### src/rtl/arm_seq_shifter.sv
// arm_seq_shifter: multi-cycle ARM operand-2 barrel shifter.
// Shifts STEP bits per cycle, with a start/done handshake toward the ALU.
//
// Ports:
//   clk, reset_n        clock, asynchronous active-low reset
//   start               request, sampled only while idle
//   data, shift         operand and type (00 LSL, 01 LSR, 10 ASR, 11 ROR)
//   amount, imm_form    count and encoding (1 = immediate, #0 rules apply)
//   carry_in            current CPSR C
//   busy                high from the cycle after accept through the done cycle
//   done                one-cycle pulse; result/carry_out valid
//   result, carry_out   shifted value and shifter carry, held until next accept
//   abort               only with SHIFTER_ABORT_EN defined: drop the operation
//
// Optional feature macro: SHIFTER_ABORT_EN (adds the abort input).
module arm_seq_shifter #(
    parameter int WIDTH = 32,
    parameter int STEP  = 1,
    parameter int AMT_W = 8
) (
    input  logic             clk,
    input  logic             reset_n,
`ifdef SHIFTER_ABORT_EN
    input  logic             abort,
`endif
    input  logic             start,
    input  logic [WIDTH-1:0] data,
    input  logic [1:0]       shift,
    input  logic [AMT_W-1:0] amount,
    input  logic             imm_form,
    input  logic             carry_in,
    output logic             busy,
    output logic             done,
    output logic [WIDTH-1:0] result,
    output logic             carry_out
);

    // Counter must hold WIDTH+1 (LSL/LSR by more than WIDTH).
    localparam int CNT_W = $clog2(WIDTH + 2);
    localparam int EW    = (AMT_W > CNT_W) ? AMT_W : CNT_W;

    localparam logic [1:0] SH_LSL = 2'b00;
    localparam logic [1:0] SH_LSR = 2'b01;
    localparam logic [1:0] SH_ASR = 2'b10;
    localparam logic [1:0] SH_ROR = 2'b11;

    typedef enum logic [1:0] {
        S_IDLE,
        S_SHIFT,
        S_DONE
    } state_t;

    state_t state_q;
    state_t state_d;

    logic [WIDTH-1:0] work_q;
    logic             carry_q;
    logic [CNT_W-1:0] rem_q;
    logic [1:0]       op_q;
    logic             sign_q;
    logic             rrx_q;

    logic             abort_hit;

`ifdef SHIFTER_ABORT_EN
    assign abort_hit = abort;
`else
    assign abort_hit = 1'b0;
`endif

    // ------------------------------------------------------------
    // Effective shift count at accept time
    // ------------------------------------------------------------
    logic [EW-1:0]    amt_x;
    logic [EW-1:0]    wide_w;
    logic [EW-1:0]    wide_w1;
    logic [EW-1:0]    ror_mod;
    logic [EW-1:0]    n_x;
    logic [CNT_W-1:0] n_eff;
    logic             rrx_sel;

    assign amt_x   = EW'(amount);
    assign wide_w  = EW'(WIDTH);
    assign wide_w1 = EW'(WIDTH + 1);
    assign ror_mod = amt_x % wide_w;

    always_comb begin
        n_x     = '0;
        rrx_sel = 1'b0;
        if (amount == '0) begin
            // Register form #0 and immediate LSL #0 are passthrough.
            if (imm_form) begin
                unique case (shift)
                    SH_LSL: n_x = '0;
                    SH_LSR: n_x = wide_w;
                    SH_ASR: n_x = wide_w;
                    SH_ROR: begin
                        n_x     = EW'(1);
                        rrx_sel = 1'b1;
                    end
                endcase
            end
        end else begin
            unique case (shift)
                SH_LSL: n_x = (amt_x > wide_w1) ? wide_w1 : amt_x;
                SH_LSR: n_x = (amt_x > wide_w1) ? wide_w1 : amt_x;
                SH_ASR: n_x = (amt_x > wide_w) ? wide_w : amt_x;
                // A nonzero multiple of WIDTH rotates all the way round
                // so the carry picks up data[WIDTH-1].
                SH_ROR: n_x = (ror_mod == '0) ? wide_w : ror_mod;
            endcase
        end
    end

    assign n_eff = CNT_W'(n_x);

    // ------------------------------------------------------------
    // One SHIFT cycle: up to STEP single-bit moves
    // ------------------------------------------------------------
    logic [WIDTH-1:0] nx_work;
    logic             nx_carry;
    logic             lsb;
    logic [CNT_W-1:0] step_now;
    logic             last_step;

    assign step_now  = (rem_q < CNT_W'(STEP)) ? rem_q : CNT_W'(STEP);
    assign last_step = (rem_q <= CNT_W'(STEP));

    always_comb begin
        nx_work  = work_q;
        nx_carry = carry_q;
        lsb      = 1'b0;
        for (int i = 0; i < STEP; i++) begin
            if (CNT_W'(i) < rem_q) begin
                unique case (op_q)
                    SH_LSL: begin
                        nx_carry = nx_work[WIDTH-1];
                        nx_work  = {nx_work[WIDTH-2:0], 1'b0};
                    end
                    SH_LSR: begin
                        nx_carry = nx_work[0];
                        nx_work  = {1'b0, nx_work[WIDTH-1:1]};
                    end
                    SH_ASR: begin
                        nx_carry = nx_work[0];
                        nx_work  = {sign_q, nx_work[WIDTH-1:1]};
                    end
                    SH_ROR: begin
                        // RRX rotates through the carry instead.
                        lsb      = nx_work[0];
                        nx_work  = {rrx_q ? nx_carry : lsb,
                                    nx_work[WIDTH-1:1]};
                        nx_carry = lsb;
                    end
                endcase
            end
        end
    end

    // ------------------------------------------------------------
    // FSM
    // ------------------------------------------------------------
    always_ff @(posedge clk or negedge reset_n) begin
        if (!reset_n) begin
            state_q <= S_IDLE;
        end else begin
            state_q <= state_d;
        end
    end

    always_comb begin
        state_d = state_q;
        busy    = (state_q != S_IDLE);
        done    = (state_q == S_DONE);
        unique case (state_q)
            S_IDLE: begin
                if (start) begin
                    state_d = (n_eff == '0) ? S_DONE : S_SHIFT;
                end
            end
            S_SHIFT: begin
                if (last_step) begin
                    state_d = S_DONE;
                end
            end
            S_DONE:  state_d = S_IDLE;
            default: state_d = S_IDLE;
        endcase
        // Abort wins over completion and suppresses the done pulse.
        if (abort_hit && (state_q != S_IDLE)) begin
            state_d = S_IDLE;
            done    = 1'b0;
        end
    end

    // ------------------------------------------------------------
    // Datapath
    // ------------------------------------------------------------
    always_ff @(posedge clk or negedge reset_n) begin
        if (!reset_n) begin
            work_q  <= '0;
            carry_q <= 1'b0;
            rem_q   <= '0;
            op_q    <= SH_LSL;
            sign_q  <= 1'b0;
            rrx_q   <= 1'b0;
        end else if ((state_q == S_IDLE) && start) begin
            work_q  <= data;
            carry_q <= carry_in;
            rem_q   <= n_eff;
            op_q    <= shift;
            sign_q  <= data[WIDTH-1];
            rrx_q   <= rrx_sel;
        end else if ((state_q == S_SHIFT) && !abort_hit) begin
            work_q  <= nx_work;
            carry_q <= nx_carry;
            rem_q   <= rem_q - step_now;
        end
    end

    assign result    = work_q;
    assign carry_out = carry_q;

endmodule

### config.mk
export PLATFORM = ihp-sg13g2
export DESIGN_NAME = arm_seq_shifter
export DESIGN_NICKNAME = d
export VERILOG_FILES = /design/src/rtl/arm_seq_shifter.sv
export SDC_FILE = /design/constraint.sdc
export NUM_CORES = 1
export LEC_CHECK = 0
export ABC_AREA = 1
export BUFFER_PORTS_ARGS = -buffer_cell sg13g2_buf_2
export CAP_MARGIN = 15
export CORE_MARGIN = 20
export CORE_UTILIZATION = 50
export CTS_CLUSTER_SIZE = 6
export DETAILED_ROUTE_END_ITERATION = 6
export PLACE_DENSITY = 0.78
export SYNTH_ARGS = -nofsm -noshare
export SYNTH_HDL_FRONTEND = slang
export SYNTH_SLANG_ARGS = --single-unit
### constraint.sdc
create_clock -name clk -period 1.3 [get_ports clk]
set_clock_uncertainty 0.15 [all_clocks]
set_input_delay 0.26 -clock clk [delete_from_list [all_inputs] [get_ports clk]]
set_output_delay 0.26 -clock clk [all_outputs]
set_load 0.05 [all_outputs]
==> results of run 1 <==
-- final cells by class --
type | instances | area (sq um)
inverter | 50 | 275.8
clock buffer | 9 | 130.6
fill | 501 | 3124
sequential | 45 | 2208
multi-input combinational | 289 | 2413
timing repair buffer | 138 | 1312
clock inverter | 3 | 16.33
-- cells by family (layout without fill, tap and decap cells) --
family          after synthesis  after routing  synth area share
compound gates              120            120            0.2180
flops                        45             45            0.4342
xor+xnor                      1              1          0.002859
simple gates                168            168            0.2505
buf+inv                      72            200           0.09436
-- worst min-delay path by stage --
stage	endpoint	start	depth (start not counted)	slack, ns
after global routing	op_q[0]$_DFFE_PN0P_	shift[0]	3	0.07
after floorplan	rem_q[4]$_DFFE_PN0P_	rem_q[4]$_DFFE_PN0P_	2	0.12
final	op_q[0]$_DFFE_PN0P_	shift[0]	3	0.08
after detailed placement	rem_q[4]$_DFFE_PN0P_	rem_q[4]$_DFFE_PN0P_	2	0.14
after global placement	rem_q[4]$_DFFE_PN0P_	rem_q[4]$_DFFE_PN0P_	2	0.14
after CTS	op_q[0]$_DFFE_PN0P_	shift[0]	3	0.07
-- flip-flops by register name, indices dropped and copies added (netlist names) --
register,flops
rem_q,6
carry_out,1
state_q,2
op_q,2
sign_q,1
rrx_q,1
result,32
-- synthesized netlist by cell type, drive strengths merged --
| master | number | area (sq um) |
|---|---|---|
| a21o | 2 | 25.40 |
| a21oi | 44 | 404.6 |
| a22oi | 3 | 32.55 |
| buf | 22 | 205.0 |
| dfrbpq | 45 | 2204 |
| inv | 50 | 274.0 |
| nand2 | 90 | 653.2 |
| nand2b | 5 | 45.36 |
| nand3 | 9 | 81.65 |
| nand4 | 1 | 10.89 |
| nor2 | 54 | 399.2 |
| nor2b | 6 | 54.43 |
| nor3 | 3 | 27.22 |
| o21ai | 71 | 644.1 |
| xor2 | 1 | 14.52 |
-- report_power, final --
group | switching [W] | internal (W)
combinational | 0.00279 | 0.00162
clock | 0.000315 | 0.000262
sequential | 0.000332 | 0.00294
total | 0.00344 | 0.00483
-- cell usage in the layout, fill, tap and decap left out, types with 6 or more instances in the layout --
master / synthesis / routed
a21oi_1: 43 / 42
buf_1: 17 / 29
buf_2: 0 / 95
buf_4: 4 / 19
dfrbpq_1: 45 / 43
inv_1: 49 / 51
nand2_1: 90 / 89
nand3_1: 9 / 9
nor2_1: 52 / 49
nor2b_1: 6 / 6
o21ai_1: 71 / 71
-- metal layers --
metal / up-vias / wire length, um
Metal5: - / 0
Metal4: 0 / 256
Metal2: 1242 / 5986
Metal3: 48 / 4777
Metal1: 1594 / -
-- per-stage QoR --
stage | setup TNS, ns | power [W] | util | area [sq um] | hold WS, ns
2_1_floorplan | 0 | 0.006239 | - | 5079 | 0.1239
3_3_place_gp | 0 | 0.007406 | 0.6442 | 6107 | 0.1382
3_5_place_dp | -0.008072 | 0.007534 | 0.6442 | 6107 | 0.1408
4_1_cts | 0 | 0.008124 | 0.6597 | 6254 | 0.07311
5_1_grt | -0.02408 | 0.008805 | 0.6704 | 6356 | 0.07435
6_report | 0 | 0.008266 | 0.6704 | 6356 | 0.07812
-- critical path, stage by stage, from the launching register on --
cell and delay, ns:
dfrbpq_2 0.20, nor2_2 0.06, inv_2 0.04, nor2_2 0.12, nor2_2 0.08, a21oi_2 0.11, buf_8 0.11, buf_4 0.11
nand2_1 0.06, o21ai_1 0.05
-- what timing repair did --
action / 4_1_cts / 5_1_grt
setup buffers: 0 / 3
gates resized for setup: 0 / 22
setup endpoints to repair: 0 / 34
==> results.json, run 1 <==
{
  "ys_seq_area_frac": 0.4342,
  "wl_mm": 11.02,
  "crit_path_max_fanout": 8,
  "path_clk_slew_ns": 0.05,
  "area_growth_pct": 25.20,
  "crit_required_ns": 1.25,
  "nets": 580,
  "numCtsBuffers": 9,
  "rrSetupSlack_ns": 0.09,
  "grt_pass1_wl_mm": 17.18,
  "hold_class": "primary input to flop",
  "fin_ws_ns": 0.08627,
  "gr-usage-metal2": 0.1954,
  "vias_per_cell": 5.401,
  "use_metal4": 0,
  "vias": 2884,
  "place_ws_ns": -0.005555,
  "syn_avg_cell_area_sq_um": 12.50,
  "taps": 0,
  "coreArea_sq_um": 9480,
  "route.detailed.drc": 0,
  "die_area_sq_um": 19810,
  "die_height_um": 140.8,
  "hold_viol": 0,
  "worst_setup_path_end_kind": "flop",
  "antenna_found_initial": 0,
  "cts_sinks": 45,
  "netlist_area_sq_um": 5077,
  "r2r-start": "state_q[0]$_DFFE_PN0P_",
  "endpoint": "result[24]$_DFFE_PN0P_",
  "drv_fanout": 0,
  "tightestPinTransition_ns": 0.2321,
  "hpwl_mm": 8.867,
  "dp.cells": 519,
  "power_leakage_nw": 230.9,
  "maxCapViolations": 0,
  "port_buffers": 81,
  "wire_per_inst_um": 20.64,
  "num_rows": 25,
  "gp_congestion": 0.5169,
  "fin_crit_sh": 0.9336,
  "powerDensity_nw_per_um2": 1300,
  "arrival_ns": 1.16,
  "ys_warn_count": 1,
  "antenna_left": 0,
  "synthDistinctLibCells": 20,
  "drive_gt1_frac": 0.2434,
  "h-tree-depth": 3,
  "die_width_um": 140.8,
  "clk_latency_ns": 0.23,
  "max-vdd-ir-drop_uv": 9483,
  "syn_nets": 453,
  "grt_pass1_vias": 2856,
  "status": "complete, no violations",
  "hold_buffers": 0,
  "first_pass_iters": 4,
  "drtIter0Drc": 157,
  "final-setup-viol-count": 0,
  "stdcell_count": 534,
  "slew_headroom": 0.9075,
  "cts.path.max_buffers": 2,
  "grt-busiest-layer": "Metal2",
  "r2r_end": "result[24]$_DFFE_PN0P_",
  "drv_slew": 0,
  "fmax_mhz": 823.9,
  "grt_max_degree": 9,
  "overflow": 0,
  "path_class": "flop to flop",
  "grtUsageTotal": 0.07552,
  "start_util": 0.5355,
  "grt_use_metal3": 0.1164,
  "period_minus_slack_ns": 1.214,
  "cts_tree": "done",
  "startpoint_type": "flop",
  "cp-startpoint": "state_q[0]$_DFFE_PN0P_",
  "root_buffer": "buf_4",
  "ff2ff_path_depth": 9,
  "diodes": 0,
  "syn_inst": 406,
  "ys_ff_latch": 45,
  "io_pins": 82
}
Note: power is estimated with default switching activity, not from simulation.
==> inputs of run 2 (changes only) <==
--- a/config.mk
+++ b/config.mk
@@ -8,6 +8,7 @@
 export ABC_AREA = 1
 export BUFFER_PORTS_ARGS = -buffer_cell sg13g2_buf_2
 export CAP_MARGIN = 15
+export CORE_ASPECT_RATIO = 1.5
 export CORE_MARGIN = 20
 export CORE_UTILIZATION = 50
 export CTS_CLUSTER_SIZE = 6
==> run 2 against run 1 <==
  * The flow now finishes with violations (negative setup slack)
  * First-iteration DRC count grew 1.9%
  * Hold slack got worse by 0.0049 ns
  * Count of clock-buffer cells in the layout unchanged
  * Sequential share of layout area decreased by 0.96 points
  * Worst setup slack worse by 0.093 ns
  * Utilization increased by 0.96 points
  * Critical path depth did not move
  * Combinational power is 7.0% higher
==> results.json, run 2 (synthesized netlist as in run 1, its figures left out) <==
{
  "placed_area_sq_um": 6252,
  "die_width_um": 122.3,
  "ff_latch_area_sq_um": 2210,
  "endpoint": "rem_q[2]$_DFFE_PN0P_",
  "vias": 2980,
  "path_cells": "nor2_2 > inv_2 > nor2_2 > nor2_2 > buf_1 > buf_1 > a21oi_1 > nor2_1 > nor2_1",
  "multi_input_area_sq_um": 2417,
  "rsz0062_at_grt": "yes",
  "grt_pass1_wl_mm": 17.92,
  "antenna_left": 0,
  "hold_buffers": 0,
  "diodes": 0,
  "root_buffer": "buf_4",
  "nets": 590,
  "r2r-start": "state_q[0]$_DFFE_PN0P_",
  "tightestPinTransition_ns": 0.2295,
  "drv_slew": 0,
  "port_buffers": 81,
  "maxCapViolations": 0,
  "dr_wl_metal3_mm": 4.584,
  "taps": 0,
  "final_cell_mix": "buf_2 (96), nand2_1 (89), o21ai_1 (71)",
  "fin_ws_ns": -0.006581,
  "cp_num_buf_inv": 3,
  "fmax_mhz": 765.4,
  "place_ws_ns": -0.02426,
  "antenna_found_initial": 0,
  "power_leakage_nw": 228.5,
  "crit_top_cell": "nor2_2",
  "die_area_sq_um": 19980,
  "gp_congestion": 0.5157,
  "cp_num_cells": 9,
  "hold-worst-slack_ns": 0.07322,
  "largest_register_ffs": 32,
  "hpwl_mm": 9.341,
  "num_rows": 31,
  "wire_per_inst_um": 21.28,
  "cp-startpoint": "state_q[0]$_DFFE_PN0P_",
  "overflow": 0,
  "arrival_ns": 1.26,
  "final-setup-viol-count": 1,
  "drtIter0Drc": 160,
  "worst_setup_path_end_kind": "flop",
  "finalInstanceArea_sq_um": 6541,
  "final_common_cell": "buf_2",
  "die_height_um": 163.4,
  "slew_headroom": 0.9085,
  "io_pins": 82,
  "final_util": 0.6801,
  "coreArea_sq_um": 9618,
  "grtUsageTotal": 0.07986,
  "path_class": "flop to flop",
  "hold_viol": 0,
  "cts.path.max_buffers": 2,
  "slowest_delay_ns": 0.21,
  "crit_path_max_fanout": 7,
  "period_minus_slack_ns": 1.307,
  "drv_fanout": 0,
  "max-vdd-ir-drop_uv": 17230,
  "route.detailed.drc": 0,
  "hold_class": "primary input to flop",
  "cp_slowest_cell": "dfrbpq_2",
  "h-tree-depth": 3,
  "violations": "negative setup slack",
  "cts_sinks": 45,
  "rrSetupSlack_ns": -0.007,
  "path_clk_slew_ns": 0.05,
  "startpoint_type": "flop",
  "wl_mm": 11.58,
  "n_fill_cell": 517,
  "powerDensity_nw_per_um2": 1315,
  "area_growth_pct": 28.84,
  "drive_gt1_frac": 0.2518,
  "fin_crit_sh": 1.005,
  "r2r_end": "rem_q[2]$_DFFE_PN0P_",
  "grt_max_degree": 9,
  "status": "finished, violations left",
  "cts_tree": "done",
  "first_pass_iters": 4,
  "vias_per_cell": 5.478,
  "ff2ff_path_depth": 9,
  "crit_required_ns": 1.25,
  "wl_metal2_mm": 6.705,
  "clk_latency_ns": 0.23,
  "numCtsBuffers": 9,
  "grt_pass1_vias": 2830,
  "critPathTopFamily": "simple AND/OR/NAND/NOR gates",
  "start_util": 0.5278,
  "dr_wl_metal4_um": 288
}
## run 2: cell types whose count changed in the layout (fill, tap and decap cells not counted), sizes merged
cell	previous run	this run
buf	147	157
## run 2: stage by stage
step / total power, W / std cells / setup TNS [ns]
final: 0.008599 / 544 / -0.006581
after global routing: 0.009177 / 544 / -0.6884
after CTS: 0.008330 / 538 / 0
after detailed placement: 0.007739 / 526 / -0.04733
after global placement: 0.007606 / 526 / 0
after floorplan: 0.006239 / 406 / 0
## run 2: worst min-delay path: cells and delay by family
kind	cells	cell delay, ns
compound gates	1	0.05
simple gates	1	0.05
buf+inv	1	0.06
## run 2: routing by layer
layer / GRT usage / share of wire
Metal4: 0 / 0.025
Metal2: 0.2194 / 0.58
Metal3: 0.1110 / 0.40
Metal5: 0 / 0
## run 2: final cells by class
class | count | share of cell area
Timing Repair Buffer | 148 | 0.2275
Sequential cell | 45 | 0.3379
Inverter | 50 | 0.04272
Multi-Input combinational cell | 289 | 0.3695
Clock buffer | 9 | 0.01997
Clock inverter | 3 | 0.002497
## run 2: worst min-delay path by stage
stage	end	cells past startpoint	startpoint
after global routing	sign_q$_DFFE_PN0P_	3	data[31]
after CTS	sign_q$_DFFE_PN0P_	3	data[31]
final	sign_q$_DFFE_PN0P_	3	data[31]
after detailed placement	op_q[1]$_DFFE_PN0P_	2	op_q[1]$_DFFE_PN0P_
after global placement	rem_q[4]$_DFFE_PN0P_	2	rem_q[4]$_DFFE_PN0P_
after floorplan	rem_q[4]$_DFFE_PN0P_	2	rem_q[4]$_DFFE_PN0P_
## run 2: power breakdown
part	total (W)	internal [W]	switching (W)
combinational	0.00472	0.00186	0.00286
clock	0.000573	0.000262	0.000312
sequential	0.00330	0.00295	0.000355
total	0.00860	0.00507	0.00353
## run 2: what timing repair did
action,4_1_cts,5_1_grt
endpoints found under the setup margin,0,36
setup buffers,0,6
resized for setup,0,23
hold endpoints to repair,0,0
==> inputs of run 3 (changes only) <==
--- a/config.mk
+++ b/config.mk
@@ -10,10 +10,12 @@
 export CAP_MARGIN = 15
 export CORE_ASPECT_RATIO = 1.5
 export CORE_MARGIN = 20
-export CORE_UTILIZATION = 50
+export CORE_UTILIZATION = 43
+export CTS_CLUSTER_DIAMETER = 50
 export CTS_CLUSTER_SIZE = 6
 export DETAILED_ROUTE_END_ITERATION = 6
-export PLACE_DENSITY = 0.78
+export PLACE_DENSITY = 0.69
+export SKIP_CTS_REPAIR_TIMING = 1
 export SYNTH_ARGS = -nofsm -noshare
 export SYNTH_HDL_FRONTEND = slang
 export SYNTH_SLANG_ARGS = --single-unit
==> run 3 against run 2 <==
  * The run now ends clean
  * Register-to-register slack about the same
  * Sequential power about the same
  * Design area up 1.2%
  * Utilization down 9.7 points
  * Sequential share of layout area down 0.37 points
  * Fmax up 0.87%
  * Sequential cell count unchanged
  * Final cell count up 1.8%
  * Count of clock-buffer cells in the layout unchanged
  * Clock power up 0.9%
  * Combinational power up 1%
  * Via count up 1.3%
  * Highest routed layer is now Metal5
==> results.json, run 3 (synthesized netlist as in run 1, its figures left out) <==
{
  "status": "complete, no violations",
  "startpoint_type": "flop",
  "path_cells": "nor2_2 > inv_2 > nor2_2 > nor2_2 > a21oi_2 > buf_8 > buf_16 > buf_16 > buf_1 > o21ai_1",
  "cp_slowest_cell": "dfrbpq_2",
  "coreArea_sq_um": 11350,
  "path_class": "flop to flop",
  "endpoint": "result[31]$_DFFE_PN0P_",
  "crit_required_ns": 1.26,
  "placed_area_sq_um": 6249,
  "largest_register_ffs": 32,
  "seq_power_share": 0.381,
  "drv_fanout": 0,
  "drv_slew": 0,
  "wl_mm": 11.93,
  "route.detailed.drc": 0,
  "powerDensity_nw_per_um2": 1305,
  "io_pins": 82,
  "n_fill_cell": 704,
  "hold_viol": 0,
  "die_area_sq_um": 22280,
  "drtIter0Drc": 155,
  "wire_per_inst_um": 21.53,
  "maxCapViolations": 0,
  "path_clk_slew_ns": 0.05,
  "r2r_end": "result[31]$_DFFE_PN0P_",
  "cts_sinks": 45,
  "finalInstanceArea_sq_um": 6619,
  "gp_congestion": 0.5223,
  "crit_path_max_fanout": 8,
  "numCtsBuffers": 9,
  "rsz0062_at_grt": "yes",
  "worst_setup_path_end_kind": "flop",
  "slowest_delay_ns": 0.21,
  "port_buffers": 81,
  "hold-worst-slack_ns": 0.08925,
  "power_leakage_nw": 321.5,
  "nets": 600,
  "multi_input_area_sq_um": 2422,
  "fin_crit_sh": 0.9964,
  "die_width_um": 128.7,
  "cts.path.max_buffers": 2,
  "crit_top_cell": "nor2_2",
  "grtUsageTotal": 0.07282,
  "clkPwrFrac": 0.067,
  "power.switching_fraction": 0.4126,
  "diodes": 0,
  "drive_gt1_frac": 0.2419,
  "final_cell_mix": "buf_2 (91), nand2_1 (89), o21ai_1 (71)",
  "first_pass_iters": 4,
  "root_buffer": "buf_4",
  "clk_latency_ns": 0.23,
  "taps": 0,
  "slew_headroom": 0.9050,
  "arrival_ns": 1.25,
  "h-tree-depth": 3,
  "rrSetupSlack_ns": 0.005,
  "period_minus_slack_ns": 1.295,
  "antenna_left": 0,
  "ff2ff_path_depth": 10,
  "die_height_um": 173.1,
  "cts_tree": "done",
  "cp-startpoint": "state_q[0]$_DFFE_PN0P_",
  "hold_class": "primary input to flop",
  "r2r-start": "state_q[0]$_DFFE_PN0P_",
  "hpwl_mm": 9.582,
  "area_growth_pct": 30.38,
  "switchingPower_w": 0.003565,
  "grt_max_degree": 9,
  "start_util": 0.4473,
  "vias": 3018,
  "grt_pass1_wl_mm": 18.37,
  "comb_power_share": 0.552,
  "antenna_found_initial": 0,
  "final_common_cell": "buf_2",
  "vias_per_cell": 5.448,
  "max-vdd-ir-drop_uv": 10210,
  "final-setup-viol-count": 0,
  "grt_pass1_vias": 2897,
  "fmax_mhz": 772.0,
  "num_rows": 34,
  "tightestPinTransition_ns": 0.2381,
  "overflow": 0,
  "power.internal_w": 0.005075,
  "ff_latch_area_sq_um": 2212
}
run 3: cell types whose count changed in the layout (fill, tap and decap cells not counted):
| cell | change |
|---|---|
| a21oi_1 | -1 |
| buf_4 | +4 |
| dfrbpq_1 | -1 |
| dfrbpq_2 | +1 |
| buf_1 | +15 |
| buf_8 | -6 |
| a21oi_2 | +1 |
| buf_2 | -5 |
| buf_16 | +2 |
run 3: per-layer routing:
layer / wire, um / vias to the layer above / global-route usage
Metal5: 30 / - / 0
Metal4: 323 / 3 / 0.0004052
Metal3: 4741 / 65 / 0.1052
Metal2: 6832 / 1311 / 0.1939
Metal1: - / 1639 / -
run 3: power groups by stage:
| stage | Sequential, W | Combinational, W | Clock, W |
|---|---|---|---|
| 3_5_place_dp | 0.00331 | 0.00437 | 0 |
| 2_1_floorplan | 0.00403 | 0.00221 | 0 |
| 6_report | 0.00329 | 0.00477 | 0.000578 |
| 3_3_place_gp | 0.00330 | 0.00428 | 0 |
| 4_1_cts | 0.00329 | 0.00441 | 0.000597 |
| 5_1_grt | 0.00337 | 0.00523 | 0.000650 |
run 3: how the worst min path moves through the flow:
stage	from	to	slack, ns	depth (start not counted)
detailed placement	rem_q[4]$_DFFE_PN0P_	rem_q[4]$_DFFE_PN0P_	0.15	2
finish	data[31]	sign_q$_DFFE_PN0P_	0.09	3
floorplan	rem_q[4]$_DFFE_PN0P_	rem_q[4]$_DFFE_PN0P_	0.12	2
CTS	data[31]	sign_q$_DFFE_PN0P_	0.07	3
global placement	rem_q[4]$_DFFE_PN0P_	rem_q[4]$_DFFE_PN0P_	0.15	2
global route	data[31]	sign_q$_DFFE_PN0P_	0.07	3
run 3: area by class of cell:
| class | instances | share of cell area |
|---|---|---|
| flip-flops and latches | 45 | 0.3342 |
| clock inverters | 3 | 0.002467 |
| multi-input cells | 289 | 0.3660 |
| inverters | 50 | 0.04221 |
| repair buffers | 158 | 0.2355 |
| clock buffers | 9 | 0.01974 |
run 3: critical path, delay by kind of cell, from the launching register on:
family | cells | cell delay, ns
buffers and inverters | 5 | 0.35
AO/OA/AOI/OAI | 2 | 0.18
flip-flops | 1 | 0.21
AND/OR/NAND/NOR | 3 | 0.29
run 3: through the flow:
stage | utilization | power, W | setup TNS [ns] | std cells | setup slack [ns]
2_1_floorplan | - | 0.006239 | 0 | 406 | 0.06545
3_3_place_gp | 0.5492 | 0.007574 | 0 | 530 | 0.001223
3_5_place_dp | 0.5505 | 0.007684 | -0.6539 | 532 | -0.1280
4_1_cts | 0.5635 | 0.008288 | -0.6078 | 544 | -0.1366
5_1_grt | 0.5831 | 0.009247 | -0.2772 | 554 | -0.05483
6_report | 0.5831 | 0.008640 | 0 | 554 | 0.004627
